--- config.mk ---
export PLATFORM = asap7
export DESIGN_NAME = waveform_analyzer
export DESIGN_NICKNAME = d
export VERILOG_FILES = /design/src/rtl/waveform_analyzer.sv
export SDC_FILE = /design/constraint.sdc
export NUM_CORES = 1
export LEC_CHECK = 0
export BUFFER_PORTS_ARGS = -buffer_cell BUFx3_ASAP7_75t_R
export CORE_MARGIN = 1.5
export CORE_UTILIZATION = 45
export CORNER = TC
export CTS_CLUSTER_DIAMETER = 30
export DETAILED_ROUTE_END_ITERATION = 12
export GPL_ROUTABILITY_DRIVEN = 0
export GPL_TIMING_DRIVEN = 0
export PLACE_DENSITY = 0.68
export SYNTH_ARGS = -nofsm -noshare
export SYNTH_HDL_FRONTEND = slang
export SYNTH_SLANG_ARGS = --single-unit
export TNS_END_PERCENT = 20
--- constraint.sdc ---
# times in ps, capacitances in fF
create_clock -name clk -period 340 [get_ports clk]
set_input_delay 34 -clock clk [delete_from_list [all_inputs] [get_ports clk]]
set_output_delay 34 -clock clk [all_outputs]
set_load 2 [all_outputs]
--- src/rtl/waveform_analyzer.sv ---
// waveform_analyzer
//   Receive-side measurement block for an unsigned sample stream. Detects
//   rising mid-level crossings with hysteresis, counts accepted samples
//   between consecutive crossings and tracks min/max over each interval.
//
// Ports
//   clk           system clock, rising edge
//   rst           asynchronous active-low reset
//   sample_valid  sample qualifier; a sample is accepted on an edge where it is 1
//   sample        unsigned waveform sample
//   meas_valid    one-cycle pulse: a new measurement is on the outputs
//   period        accepted samples between consecutive rising events
//   min_val       minimum over the measured interval
//   max_val       maximum over the measured interval
//   amplitude     max_val - min_val
//   timeout       level; set on period counter saturation, cleared by the
//                 next meas_valid
module waveform_analyzer #(
  parameter int DATA_W = 8,
  parameter int CNT_W  = 16,
  parameter int MID    = 128,
  parameter int HYST   = 4
) (
  input  logic              clk,
  input  logic              rst,
  input  logic              sample_valid,
  input  logic [DATA_W-1:0] sample,
  output logic              meas_valid,
  output logic [CNT_W-1:0]  period,
  output logic [DATA_W-1:0] min_val,
  output logic [DATA_W-1:0] max_val,
  output logic [DATA_W-1:0] amplitude,
  output logic              timeout
);

  localparam logic [DATA_W-1:0] ARM_LVL  = DATA_W'(MID - HYST);
  localparam logic [DATA_W-1:0] FIRE_LVL = DATA_W'(MID + HYST);

  typedef enum logic {ACQUIRE, MEASURE} state_t;

  state_t              state_q, state_d;
  logic                armed_q, armed_d;
  logic [CNT_W-1:0]    cnt_q, cnt_d;
  logic [DATA_W-1:0]   run_min_q, run_min_d;
  logic [DATA_W-1:0]   run_max_q, run_max_d;
  logic                meas_valid_q, meas_valid_d;
  logic [CNT_W-1:0]    period_q, period_d;
  logic [DATA_W-1:0]   min_val_q, min_val_d;
  logic [DATA_W-1:0]   max_val_q, max_val_d;
  logic [DATA_W-1:0]   amplitude_q, amplitude_d;
  logic                timeout_q, timeout_d;

  // Band classification of the incoming sample; the band between the two
  // levels leaves the arm state untouched.
  logic below, above, rise, cnt_full, saturate;

  assign below    = sample < ARM_LVL;
  assign above    = sample >= FIRE_LVL;
  assign rise     = sample_valid && armed_q && above;
  assign cnt_full = (cnt_q == {CNT_W{1'b1}});
  assign saturate = sample_valid && (state_q == MEASURE) && !rise && cnt_full;

  // State register
  // NOTE: sequential state uses non-blocking assignments so every register
  // samples the pre-edge values of its neighbours.
  always_ff @(posedge clk or negedge rst) begin
    if (!rst) state_q <= ACQUIRE;
    else      state_q <= state_d;
  end

  // Next-state logic
  // NOTE: every combinational output gets a default first so no latch is
  // inferred on paths that do not assign it.
  always_comb begin
    state_d = state_q;
    case (state_q)
      ACQUIRE: if (rise)     state_d = MEASURE;
      MEASURE: if (saturate) state_d = ACQUIRE;
      default:               state_d = ACQUIRE;
    endcase
  end

  // Datapath / output next-values
  always_comb begin
    armed_d      = armed_q;
    cnt_d        = cnt_q;
    run_min_d    = run_min_q;
    run_max_d    = run_max_q;
    meas_valid_d = 1'b0;
    period_d     = period_q;
    min_val_d    = min_val_q;
    max_val_d    = max_val_q;
    amplitude_d  = amplitude_q;
    timeout_d    = timeout_q;

    if (sample_valid) begin
      // A single sample can only satisfy one of below/above, so it can never
      // both arm and fire.
      if (rise)       armed_d = 1'b0;
      else if (below) armed_d = 1'b1;

      if (rise) begin
        if (state_q == MEASURE) begin
          // Interval is [previous event, this event): the event sample itself
          // starts the next interval rather than closing this one.
          meas_valid_d = 1'b1;
          period_d     = cnt_q;
          min_val_d    = run_min_q;
          max_val_d    = run_max_q;
          amplitude_d  = run_max_q - run_min_q;
          timeout_d    = 1'b0;
        end
        cnt_d     = CNT_W'(1);
        run_min_d = sample;
        run_max_d = sample;
      end else if (state_q == MEASURE) begin
        if (cnt_full) begin
          // Interval too long to measure: abandon it and re-acquire from a
          // fresh arm; the last good measurement stays on the outputs.
          timeout_d = 1'b1;
          cnt_d     = '0;
          armed_d   = 1'b0;
        end else begin
          cnt_d = cnt_q + CNT_W'(1);
          if (sample < run_min_q) run_min_d = sample;
          if (sample > run_max_q) run_max_d = sample;
        end
      end
    end
  end

  always_ff @(posedge clk or negedge rst) begin
    if (!rst) begin
      armed_q      <= 1'b0;
      cnt_q        <= '0;
      run_min_q    <= {DATA_W{1'b1}};
      run_max_q    <= '0;
      meas_valid_q <= 1'b0;
      period_q     <= '0;
      min_val_q    <= '0;
      max_val_q    <= '0;
      amplitude_q  <= '0;
      timeout_q    <= 1'b0;
    end else begin
      armed_q      <= armed_d;
      cnt_q        <= cnt_d;
      run_min_q    <= run_min_d;
      run_max_q    <= run_max_d;
      meas_valid_q <= meas_valid_d;
      period_q     <= period_d;
      min_val_q    <= min_val_d;
      max_val_q    <= max_val_d;
      amplitude_q  <= amplitude_d;
      timeout_q    <= timeout_d;
    end
  end

  assign meas_valid = meas_valid_q;
  assign period     = period_q;
  assign min_val    = min_val_q;
  assign max_val    = max_val_q;
  assign amplitude  = amplitude_q;
  assign timeout    = timeout_q;

endmodule
-- After elaboration in Yosys (flattened, before gate mapping)
Cells that the tools add are included.
- register bits: 76
- input port bits: 11
- logic and storage cells: 61
- multiplexer cells: 26
- reductions and logical operators: 15
- bitwise logic cells: 1
- $lt $le $gt $ge: 4
- add/sub/neg operators: 2
- eq/ne operators: 2
- operator list (operator ; count):
    $mux W8 ; 8
    $mux W16 ; 3
    $add A16 B1 Y16 const B ; 1
    $eq A16 B16 Y1 const B ; 1
    $mux W1 ; 14
    $ge A8 B8 Y1 const B ; 1
    $gt A8 B8 Y1 ; 1
    $lt A8 B7 Y1 const B ; 1
    $lt A8 B8 Y1 ; 1
    $reduce_and A4 Y1 ; 2
    $reduce_bool A2 Y1 ; 4
    $sub A8 B8 Y8 ; 1
    $reduce_and A3 Y1 ; 2
    $logic_and A1 B1 Y1 ; 5
    $ne A2 B2 Y1 const B ; 1
    $pmux W1 S2 ; 1
    $reduce_and A2 Y1 ; 1
    $logic_not A1 Y1 ; 1
    $not A1 Y1 ; 1

-- Depth between registers and ports, before layout
Gate-level depths: netlist of run 1.
- word-level depth: 7
- depth in mapped cells: 11
- gate-level depth less buffers: 11

-- Worst setup path after synthesis of run 1
Ideal clock, no wire load.
- path type: register to register
- start point: reg run_max_q[0]
- end point: reg amplitude_q[6], in the netlist amplitude[6]
- setup time: 8.4 ps
- arrival: 341.2 ps
- setup slack: -9.6 ps
- clock period less this slack: 349.6 ps
- buffers on the path: 1
- cell stages (with the launch flop): 12
- cell sequence: DFFASRHQNx1 > BUFx2 > AND2x2 > FAx1 > INVx1 > FAx1 > INVx1 > FAx1 > MAJx2 > MAJx2 > XNOR2x2 > OA21x2
- word-level cells in the longest chain between the ends: 1
- ends and longest elaborated chain (what ; RTL line ; RTL):
    from (decl) ; 45 ; logic [DATA_W-1:0] run_max_q, run_max_d;
    from (signal assigned) ; 148 ; run_max_q <= run_max_d;
    $sub A8 B8 Y8 ; 110 ; amplitude_d = run_max_q - run_min_q;
    to (signal assigned) ; 153 ; amplitude_q <= amplitude_d;
    to (decl) ; 50 ; logic [DATA_W-1:0] amplitude_q, amplitude_d;
Every way passes these cells.
A chain may end at the register's enable or synchronous reset.

-- Worst setup path after layout of run 1
Same ends and word-level chain as after synthesis.

==> results of run 1 <==
critical path: cells and delay by family (launching register included):
family / cells / cell delay [ps]
fa+ha+maj: 5 / 141
buf+inv: 3 / 63
flops: 1 / 58
xor+xnor: 1 / 34
compound gates: 1 / 23
simple gates: 1 / 20
layer usage:
layer | routed length [µm] | part of all wire, % | vias to the layer above | GRT usage, %
M1 | - | - | 1550 | -
M2 | 477 | 42 | 2317 | 17.01
M3 | 520 | 46 | 234 | 12.62
M4 | 101 | 8.9 | 39 | 1.577
M5 | 37 | 3.3 | 0 | 2.514
M6 | 0 | 0 | 0 | 0
M7 | 0 | 0 | - | 0
sequential cells by signal, summed over array words and instances (netlist names), 8 cells and up:
name       count
amplitude      8
run_min_q      8
period        16
min_val        8
max_val        8
run_max_q      8
cnt_q         16
per-stage QoR:
step	TNS, ps	total power (µW)	cell area (µm²)	utilization, %	cells
floorplan	-14.35	963.1	62.71	-	481
global placement	-173.1	1109	69.36	53.43	613
detailed placement	-216.6	1116	69.36	53.43	613
CTS	-29.63	1317	73.00	56.23	649
global route	-44.91	1363	73.09	56.30	650
finish	-5.539	1314	73.09	56.30	650
final timing paths:
| path | end | slack (ps) | cells after the start |
|---|---|---|---|
| worst max-delay path | amplitude[6]$_DFFE_PN0P_ | -6 | 11 |
| worst min-delay path | run_max_q[4]$_DFFE_PN0P_ | 6 | 2 |
| worst max register to register | amplitude[6]$_DFFE_PN0P_ | -6 | 11 |
| worst min register to register | armed_q$_DFFE_PN0P_ | 61 | 1 |
| max in group asynchronous | run_min_q[3]$_DFFE_PN1P_ | 224 | 1 |
| min in group asynchronous | period[5]$_DFFE_PN0P_ | 6 | 1 |
synth_stat cells:
| cell | count | share of area, % |
|---|---|---|
| DFFASRHQNx1 | 76 | 48 |
| INVx1 | 63 | 4.6 |
| OA21x2 | 47 | 8.1 |
| AO21x1 | 34 | 5.0 |
| NAND2x1 | 32 | 4.7 |
| BUFx2 | 17 | 2.1 |
| AND3x1 | 15 | 2.2 |
| XNOR2x2 | 13 | 3.5 |
| NOR2x1 | 12 | 1.8 |
| AND2x2 | 11 | 1.6 |
| OR2x2 | 9 | 1.3 |
| OR3x1 | 8 | 1.2 |
| XOR2x2 | 8 | 2.2 |
| AO21x2 | 7 | 1.2 |
| MAJx2 | 6 | 1.3 |
| OAI21x1 | 6 | 1.2 |
| OR4x1 | 6 | 1.0 |
| OA211x2 | 4 | 0.79 |
| OR5x1 | 4 | 0.79 |
| AO221x1 | 3 | 0.74 |
| AO22x1 | 3 | 0.66 |
| BUFx6f | 3 | 0.74 |
| FAx1 | 3 | 1.0 |
| NAND3x1 | 3 | 0.81 |
| AOI211x1 | 2 | 0.59 |
| AOI21x1 | 2 | 0.39 |
| AOI22x1 | 2 | 0.49 |
| AND5x1 | 1 | 0.20 |
| BUFx12f | 1 | 0.44 |
| BUFx3 | 1 | 0.15 |
| BUFx4f | 1 | 0.20 |
| OA22x2 | 1 | 0.25 |
| OR2x4 | 1 | 0.20 |
| TIEHIx1 | 1 | 0.074 |
layout by cell type, fill, tap and decap left out, types with 9 or more instances in the layout:
cell / count
OR2x2: 9
AND2x2: 10
NAND2x1: 32
TIEHIx1: 76
NOR2x1: 12
DFFASRHQNx1: 76
XNOR2x2: 13
BUFx4: 9
BUFx3: 65
AO21x1: 34
AND3x1: 15
OA21x2: 47
BUFx2: 23
INVx1: 62
cell families (layout without fill, tap and decap cells):
kind of cell | Yosys count | count (layout)
xor gates and xnor gates | 21 | 21
AOI/OAI and AO/OA | 111 | 111
and+or+nand+nor | 102 | 102
other | 1 | 76
adders and majority gates | 9 | 9
buffers and inverters | 86 | 171
DFF | 76 | 76
timing repair:
item | 4_1_cts | 5_1_grt
hold endpoints to repair | 5 | 0
gates resized for setup | 3 | 0
hold buffers | 6 | 0
setup buffers | 14 | 1
pin swaps | 7 | 6
endpoints found under the setup margin | 16 | 5
power by group through the flow:
stage               registers, µW  logic (µW)  clock network [µW]
finish                        437         689                 188
CTS                           437         690                 189
floorplan                     440         523                   0
global placement              450         659                   0
global route                  443         723                 197
detailed placement            451         664                   0
area by class of cell:
class / count / share of cell area, %
sequential: 76 / 39.42
multi-input combinational: 243 / 35.21
timing repair buffer: 69 / 8.139
tie: 76 / 4.548
inverter: 63 / 3.790
tap: 84 / 3.351
buffer: 23 / 2.952
clock buffer: 14 / 2.354
clock inverter: 2 / 0.2394
==> metrics.txt, run 1 <==
core area 129.8 µm²; cell-by-cell trace of the critical path BUFx3 -> AND2x4 -> FAx1 -> INVx1 -> FAx1 -> INVx1 -> FAx1 -> MAJx2 -> MAJx2 -> XNOR2x2 -> OA21x2; Mean Syn Cell Area 0.1464 µm²; share of layout cells above drive strength 1 38.16%; post-synthesis cell count 406; Crit path largest cell delay 58 ps; H-Tree Depth 3; mapped cell area between 50 and 60 µm²; initial DRC count 72; DIE AREA roughly 210 µm²; first-pass GRT wire length ~1900 µm; Synth-to-Final Area Change 22.99%; DIE HEIGHT roughly 14 µm; CP Launch Type register; final worst setup slack -5.539 ps; Synth warnings 1; multi-input logic area 25.73 µm²; HPWL after detailed placement around 830 µm; post-synthesis adder-cell area fraction under 10%; CP arrival ~400 ps; outcome complete, but fails checks; Post-Route WL 1137 µm; Final min period about 350 ps; DIE WIDTH ~14 µm; slew margin rel. 24.07%; residual DRC count 0; worst-path maximum fanout 2; Worst Path Required about 400 ps; # diodes 0; worst hold path type in2reg; cell internal pwr between 800 and 900 µW; endpoints failing hold 0; clock network power share 14.3%; Final Hold Slack between 5 and 6 ps; Comb pwr share 52.5%; switching portion of total power ~34%; failing checks negative setup slack; routed vias approximately 4,100; FP Rows 42; Clock Tree Buf Depth 2; GRT Total Usage around 7%; pwr/cell area roughly 18,000 nW/µm²; DR WL/cell between 1.5 and 2 µm; 1st-pass router iterations 3; # fillers between 700 and 800; total CTS buffers 9; largest family of logic cells by synthesized area compound AO/OA/AOI/OAI gates; crit path kind reg2reg; static leakage 0.05111 µW; Initial Util around 46%; Compound-Gate Fraction of Synth Area 19.36%; Clock Root Buffer BUFx4; Pins Over Slew Limit 0; final period utilization 101.6%; simple-gate share of the synthesized area between 10% and 20%; Hold Startpoint sample[4]; Max Cap Viol 0; register area share after synthesis about 48%; Congestion Overflow GR 0; Fmax between 2000 and 3000 MHz; Max VDD drop between 4000 and 5000 µV; clk_skew roughly 3.8 ps; Slew @ Worst Pin roughly 240 ps; crit path from run_max_q[0]$_DFFE_PN0P_; Worst setup EP type register; final net count 575; RSZ-0062 raised after global routing yes; Place WS -27.07 ps; CTS tree built; Clock transition at path regs 24 ps; Clk Latency, worst-skew pair ~63 ps; vias in the first global route around 3,800; I/O pins 53; Final setup viols 1; slowest cell on the critical path DFFASRHQNx1; Final ANT Viol Nets 0; Avg Vias per Cell about 6.4; CTS Sinks 76; synth unique cells 34; port bufs 48; Sequential Power Share 33.3%; largest net degree at the start of global routing 77; CP most frequent cell FAx1; reg-to-reg critical path startpoint run_max_q[0]$_DFFE_PN0P_; flops & latches, synth 76; Register Area approximately 29 µm²; Psw 452.8 µW; post-synthesis xor/xnor area fraction under 10%
No activity file was read; power rests on OpenSTA's default activity.
==> run 2, diff against run 1 <==
--- a/config.mk
+++ b/config.mk
@@ -6,7 +6,7 @@
 export NUM_CORES = 1
 export LEC_CHECK = 0
 export BUFFER_PORTS_ARGS = -buffer_cell BUFx3_ASAP7_75t_R
-export CORE_MARGIN = 1.5
+export CORE_MARGIN = 3
 export CORE_UTILIZATION = 45
 export CORNER = TC
 export CTS_CLUSTER_DIAMETER = 30
@@ -17,4 +17,4 @@
 export SYNTH_ARGS = -nofsm -noshare
 export SYNTH_HDL_FRONTEND = slang
 export SYNTH_SLANG_ARGS = --single-unit
-export TNS_END_PERCENT = 20
+export TNS_END_PERCENT = 5
==> run 2 against run 1 <==
The run still ends with negative setup slack unresolved. Final cell count down 1.1%. Cell area down 0.64%. Sequential share of layout area is 0.25 points higher. Clock-buffer cell count stayed put. Clock skew grew 1.0 ps. Wire length up 7.3%. Register-to-register slack lost 6 ps. Die area is 46% higher. Worst setup slack got worse by 6.2 ps. Clock power about the same. First-iteration DRC count increased by 39%. Critical path type unchanged. Critical endpoint is now run_max_q[4]$_DFFE_PN0P_. Largest cell class unchanged. Largest power group unchanged. Highest routed layer unchanged.
==> metrics.txt, run 2 (synthesis gave the netlist of run 1 again) <==
outcome complete, but fails checks; failing checks negative setup slack; Worst setup EP type register; endpoints failing hold 0 (unchanged); Avg Vias per Cell 6.369 (about the same); Final setup viols 4 (+3); initial DRC count 100 (+39%); worst hold path type in2async; final net count 570 (-0.87%); Sequential Power Share 33.6% (+0.3 points); I/O pins 53 (unchanged); Pins Over Slew Limit 0 (unchanged); switching portion of total power 34.53% (+0.057 points); crit path kind reg2reg; Psw 453.3 µW (+0.10%); Max VDD drop 4289 µV (+4.7%); Congestion Overflow GR 0 (unchanged); slew margin rel. 17.96% (-6.1 points); DIE HEIGHT 17.49 µm (+21%); total CTS buffers 9 (unchanged); FP Rows 41 (-2.4%); Clock transition at path regs 24 ps (about the same); HPWL after detailed placement 917.1 µm (+11%); Worst Path Required 386 ps (-13 ps); commonest non-fill, non-tap cells in the layout DFFASRHQNx1, TIEHIx1, INVx1; DIE AREA 305.9 µm² (+46%); Initial Util 46.89% (+1.1 points); residual DRC count 0 (unchanged); Slew @ Worst Pin 262.5 ps (+19.53 ps); Final min period 351.8 ps (+6.241 ps); share of layout cells above drive strength 1 37.79% (-0.37 points); Clock Tree Buf Depth 2 (unchanged); Comb pwr share 52.1% (-0.4 points); Post-Route WL 1220 µm (+7.3%); vias in the first global route 3,738 (-1.2%); placed cells 611 (-0.33%); Fmax 2843 MHz (-1.8%); Final ANT Viol Nets 0 (unchanged); H-Tree Depth 3 (unchanged); Final Hold Slack 0.8292 ps (-4.977 ps); static leakage 0.05036 µW (-1.5%); clk_skew 4.767 ps (+1.009 ps); DIE WIDTH 17.49 µm (+21%); worst-path maximum fanout 10 (+8); GRT Total Usage 4.924% (-1.9 points); cell internal pwr 859.5 µW (-0.15%); Max Cap Viol 0 (unchanged); first-pass GRT wire length 1905 µm (+1.9%); Place WS -30.03 ps (-2.963 ps); CP Launch Type register; routed vias 4,095 (-1.1%); FF-to-FF setup slack -12 ps (-6 ps); Synth-to-Final Area Change 22.20%; clock network power share 14.3% (about the same); DR WL/cell 1.897 µm (+8.5%); Clock Root Buffer BUFx4; Clk Latency, worst-skew pair 65 ps (about the same); 1st-pass router iterations 3 (unchanged); port bufs 48 (unchanged); final period utilization 103.5% (+1.8 points); core area 126.7 µm² (-2.4%); # diodes 0 (unchanged); CTS tree built; RSZ-0062 raised after global routing yes; CTS Sinks 76 (unchanged); Layout Cells excl Fill 643 (-1.1%); largest net degree at the start of global routing 77 (unchanged); pwr/cell area 18,080 nW/µm² (+0.58%); final worst setup slack -11.78 ps (-6.241 ps); CP arrival 398 ps (-7 ps)
[run 2: area by class of cell]
| type | count | area (µm²) |
|---|---|---|
| clock buffer | 14 | 1.750 |
| timing repair buffer | 64 | 5.511 |
| tie | 76 | 3.324 |
| multi-input combinational | 243 | 25.75 |
| tap | 82 | 2.391 |
| sequential | 76 | 28.81 |
| clock inverter | 2 | 0.1604 |
| buffer | 23 | 2.158 |
| fill | 706 | 54.11 |
| inverter | 63 | 2.770 |
[run 2: worst paths after layout]
path,startpoint,to,cells past startpoint
min in group clk,sample[3],run_max_q[3]$_DFFE_PN0P_,2
hold reg to reg,armed_q$_DFFE_PN0P_,armed_q$_DFFE_PN0P_,1
setup reg to reg,cnt_q[9]$_DFFE_PN0P_,run_max_q[4]$_DFFE_PN0P_,8
max in group asynchronous,rst,run_min_q[7]$_DFFE_PN1P_,1
setup / recovery,cnt_q[9]$_DFFE_PN0P_,run_max_q[4]$_DFFE_PN0P_,8
hold / removal,rst,period[6]$_DFFE_PN0P_,1
[run 2: through the flow]
step | setup TNS [ps] | utilization (%) | cell area, µm² | total power (µW)
floorplan | -14.35 | - | 62.71 | 963.1
CTS | -75.63 | 57.02 | 72.26 | 1326
global placement | -172.7 | 54.68 | 69.30 | 1116
detailed placement | -181.0 | 54.68 | 69.30 | 1123
finish | -38.92 | 57.31 | 72.62 | 1313
global route | -112.5 | 57.31 | 72.62 | 1370
[run 2: layer usage]
metal	share of wire [%]	vias up	routed length (µm)	track usage, %
M2	41	2303	506	11.52
M1	-	1540	-	-
M4	10	41	125	2.313
M6	0	0	0	0
M3	44	211	537	8.643
M7	0	-	0	0
M5	4.1	0	50	1.766
[run 2: timing repair]
item | 4_1_cts | 5_1_grt
gates cloned | 0 | 0
setup endpoints to repair | 16 | 19
endpoints found under the hold margin | 5 | 0
setup buffers | 6 | 4
gates resized for setup | 3 | 1
pin swaps | 11 | 11
hold buffers | 6 | 0
[run 2: power by group through the flow]
stage / Clock [µW] / Combinational, µW / Sequential (µW)
floorplan: 0 / 523 / 440
global placement: 0 / 666 / 450
detailed placement: 0 / 671 / 452
CTS: 191 / 694 / 441
global route: 200 / 723 / 447
finish: 188 / 684 / 441
[run 2: worst max-delay path, stage by stage (launching register included)]
cell,delay [ps]
DFFASRHQNx1,70
OR5x1,60
OR4x1,56
OA211x2,48
OA22x2,28
BUFx6f,21
BUFx12f,20
NOR2x1,9
AO21x2,18
==> run 3, diff against run 2 <==
--- a/config.mk
+++ b/config.mk
@@ -13,7 +13,9 @@
 export DETAILED_ROUTE_END_ITERATION = 12
 export GPL_ROUTABILITY_DRIVEN = 0
 export GPL_TIMING_DRIVEN = 0
-export PLACE_DENSITY = 0.68
+export PLACE_DENSITY = 0.66
+export SETUP_SLACK_MARGIN = 30.0
+export SLEW_MARGIN = 5
 export SYNTH_ARGS = -nofsm -noshare
 export SYNTH_HDL_FRONTEND = slang
 export SYNTH_SLANG_ARGS = --single-unit
==> constraint.sdc (replaced) <==
# times in ps, capacitances in fF
create_clock -name clk -period 410 [get_ports clk]
set_input_delay 41 -clock clk [delete_from_list [all_inputs] [get_ports clk]]
set_output_delay 41 -clock clk [all_outputs]
set_load 2 [all_outputs]
==> run 3 against run 2 <==
The flow now finishes without violations. First-iteration DRC count fell by 31%. Largest power group unchanged. Critical path depth did not move. Largest cell class unchanged. Highest routed layer unchanged. Total power fell by 17%. Wire length fell by 0.98%. Sequential share of layout area rose by 0.12 points. Final cell count fell by 0.31%. Clock-buffer cell count fell by 1.
==> metrics.txt, run 3 (synthesis gave the netlist of run 1 again) <==
CTS tree built; Final min period 369.7 ps (+17.88 ps); wl on M2 513 µm (+1.4%); # diodes 0 (unchanged); Psw 376.5 µW (-17%); vias in the first global route 3,701 (-0.99%); Clock Tree Buf Depth 2 (unchanged); final net count 570 (unchanged); share of layout cells above drive strength 1 37.39% (-0.40 points); Max Cap Viol 0 (unchanged); routed vias 4,001 (-2.3%); core area 126.7 µm² (unchanged); worst hold path type in2reg; Clock Root Buffer BUFx4; commonest non-fill, non-tap cells in the layout DFFASRHQNx1, TIEHIx1, INVx1; RSZ-0062 raised after global routing no; Sequential Power Share 33.6% (about the same); cell-by-cell trace of the critical path OR5x1 -> OR4x1 -> OA211x2 -> OA22x2 -> BUFx6f -> BUFx12f -> NOR2x1 -> AO21x2; Worst setup EP type register; endpoints failing hold 0 (unchanged); DIE AREA 305.9 µm² (unchanged); Final setup viols 0 (-4); slowest cell on the critical path DFFASRHQNx1; Post-Route WL 1208 µm (-0.98%); static leakage 0.04949 µW (-1.7%); outcome finished clean; Max VDD drop 3595 µV (-16%); fin util 57.13% (-0.17 points); crit path kind reg2reg; worst-path maximum fanout 10 (unchanged); residual DRC count 0 (unchanged); largest net degree at the start of global routing 77 (unchanged); Slew @ Worst Pin 240.0 ps (-22.53 ps); clk_skew 4.477 ps (-0.2898 ps); pwr/cell area 15,090 nW/µm² (-17%); Avg Vias per Cell 6.242 (-2.0%); cell internal pwr 716.0 µW (-17%); setup tns final 0 ps (+38.92 ps); crit-path leading delay family simple AND/OR/NAND/NOR gates; Comb pwr share 53.4% (+1.3 points); Initial Util 46.89% (unchanged); Bufs and invs on worst path 2 (unchanged); slew margin rel. 25.01% (+7.0 points); Fmax 2705 MHz (-4.8%); Synth-to-Final Area Change 21.84%; FP Rows 41 (unchanged); M4 wire len 112 µm (-10%); Congestion Overflow GR 0 (unchanged); Pins Over Slew Limit 0 (unchanged); CP arrival 416 ps (+18 ps); Clock transition at path regs 23 ps (about the same); DIE WIDTH 17.49 µm (unchanged); GRT Total Usage 4.885% (-0.038 points); CP Launch Type register; initial DRC count 69 (-31%); 1st-pass router iterations 4 (+1); clock network power share 13.0% (-1.3 points); CTS Sinks 76 (unchanged); Final ANT Viol Nets 0 (unchanged); DR WL/cell 1.885 µm (-0.67%); Clk Latency, worst-skew pair 64 ps (about the same); DIE HEIGHT 17.49 µm (unchanged); Worst Path Required 456 ps (+70 ps); I/O pins 53 (unchanged); HPWL after detailed placement 913.6 µm (-0.38%); total CTS buffers 9 (unchanged); routed wire length on M3 538 µm (+0.19%); switching portion of total power 34.46% (-0.071 points); Crit path largest cell delay 80 ps (+10 ps); first-pass GRT wire length 1911 µm (+0.31%); final period utilization 90.16% (-13 points); port bufs 48 (unchanged); H-Tree Depth 3 (unchanged)
run 3: what timing repair did:
item / CTS / global route
hold buffers: 1 / 3
endpoints found under the setup margin: 0 / 1
gates resized for setup: 0 / 4
hold endpoints to repair: 1 / 3
setup buffers: 0 / 12
run 3: routing by layer:
layer / share of wire, % / GRT usage [%] / vias up
M7: 0 / 0 / -
M5: 3.6 / 1.819 / 0
M4: 9.3 / 2.107 / 40
M6: 0 / 0 / 0
M2: 42 / 11.49 / 2247
M3: 45 / 8.613 / 176
M1: - / - / 1538
run 3: power by group through the flow:
stage / sequential, µW / combinational [µW] / clock, µW
2_1_floorplan: 365 / 434 / 0
3_3_place_gp: 373 / 553 / 0
3_5_place_dp: 374 / 556 / 0
4_1_cts: 368 / 558 / 144
5_1_grt: 374 / 616 / 151
6_report: 368 / 583 / 142
run 3: layout make-up:
cell class,instances,area [µm²]
clock inverters,1,0.07290
inverters,63,2.770
fillers,693,54.33
well taps,82,2.391
tie cells,76,3.324
repair buffers,64,5.540
clock buffers,13,1.545
flip-flops and latches,76,28.81
multi-input cells,243,25.73
plain buffers,23,2.216
run 3: worst paths after layout:
| kind | endpoint | startpoint | slack (ps) | depth (start not counted) |
|---|---|---|---|---|
| hold / removal | run_max_q[2]$_DFFE_PN0P_ | sample[2] | 5 | 2 |
| max in group asynchronous | run_min_q[4]$_DFFE_PN1P_ | rst | 286 | 1 |
| setup / recovery | run_max_q[4]$_DFFE_PN0P_ | cnt_q[8]$_DFFE_PN0P_ | 40 | 8 |
| setup reg to reg | run_max_q[4]$_DFFE_PN0P_ | cnt_q[8]$_DFFE_PN0P_ | 40 | 8 |
| hold reg to reg | armed_q$_DFFE_PN0P_ | armed_q$_DFFE_PN0P_ | 61 | 1 |
| min in group asynchronous | meas_valid$_DFF_PN0_ | rst | 14 | 1 |
run 3: worst register-to-register path, delay by kind of cell (launching register included):
family	cells	stage delay (ps)
compound gates	3	97
buf+inv	2	42
flops	1	80
simple gates	3	134
run 3: through the flow:
step,setup WS (ps),std cells,total power (µW),hold slack [ps],instance area [µm²]
finish,40.34,641,1093,4.680,72.40
CTS,38.69,626,1070,0.4636,70.99
global placement,45.17,611,925.8,56.08,69.30
detailed placement,43.18,611,930.4,56.99,69.30
floorplan,60.41,481,798.6,14.33,62.71
global route,28.37,641,1140,0.8590,72.40
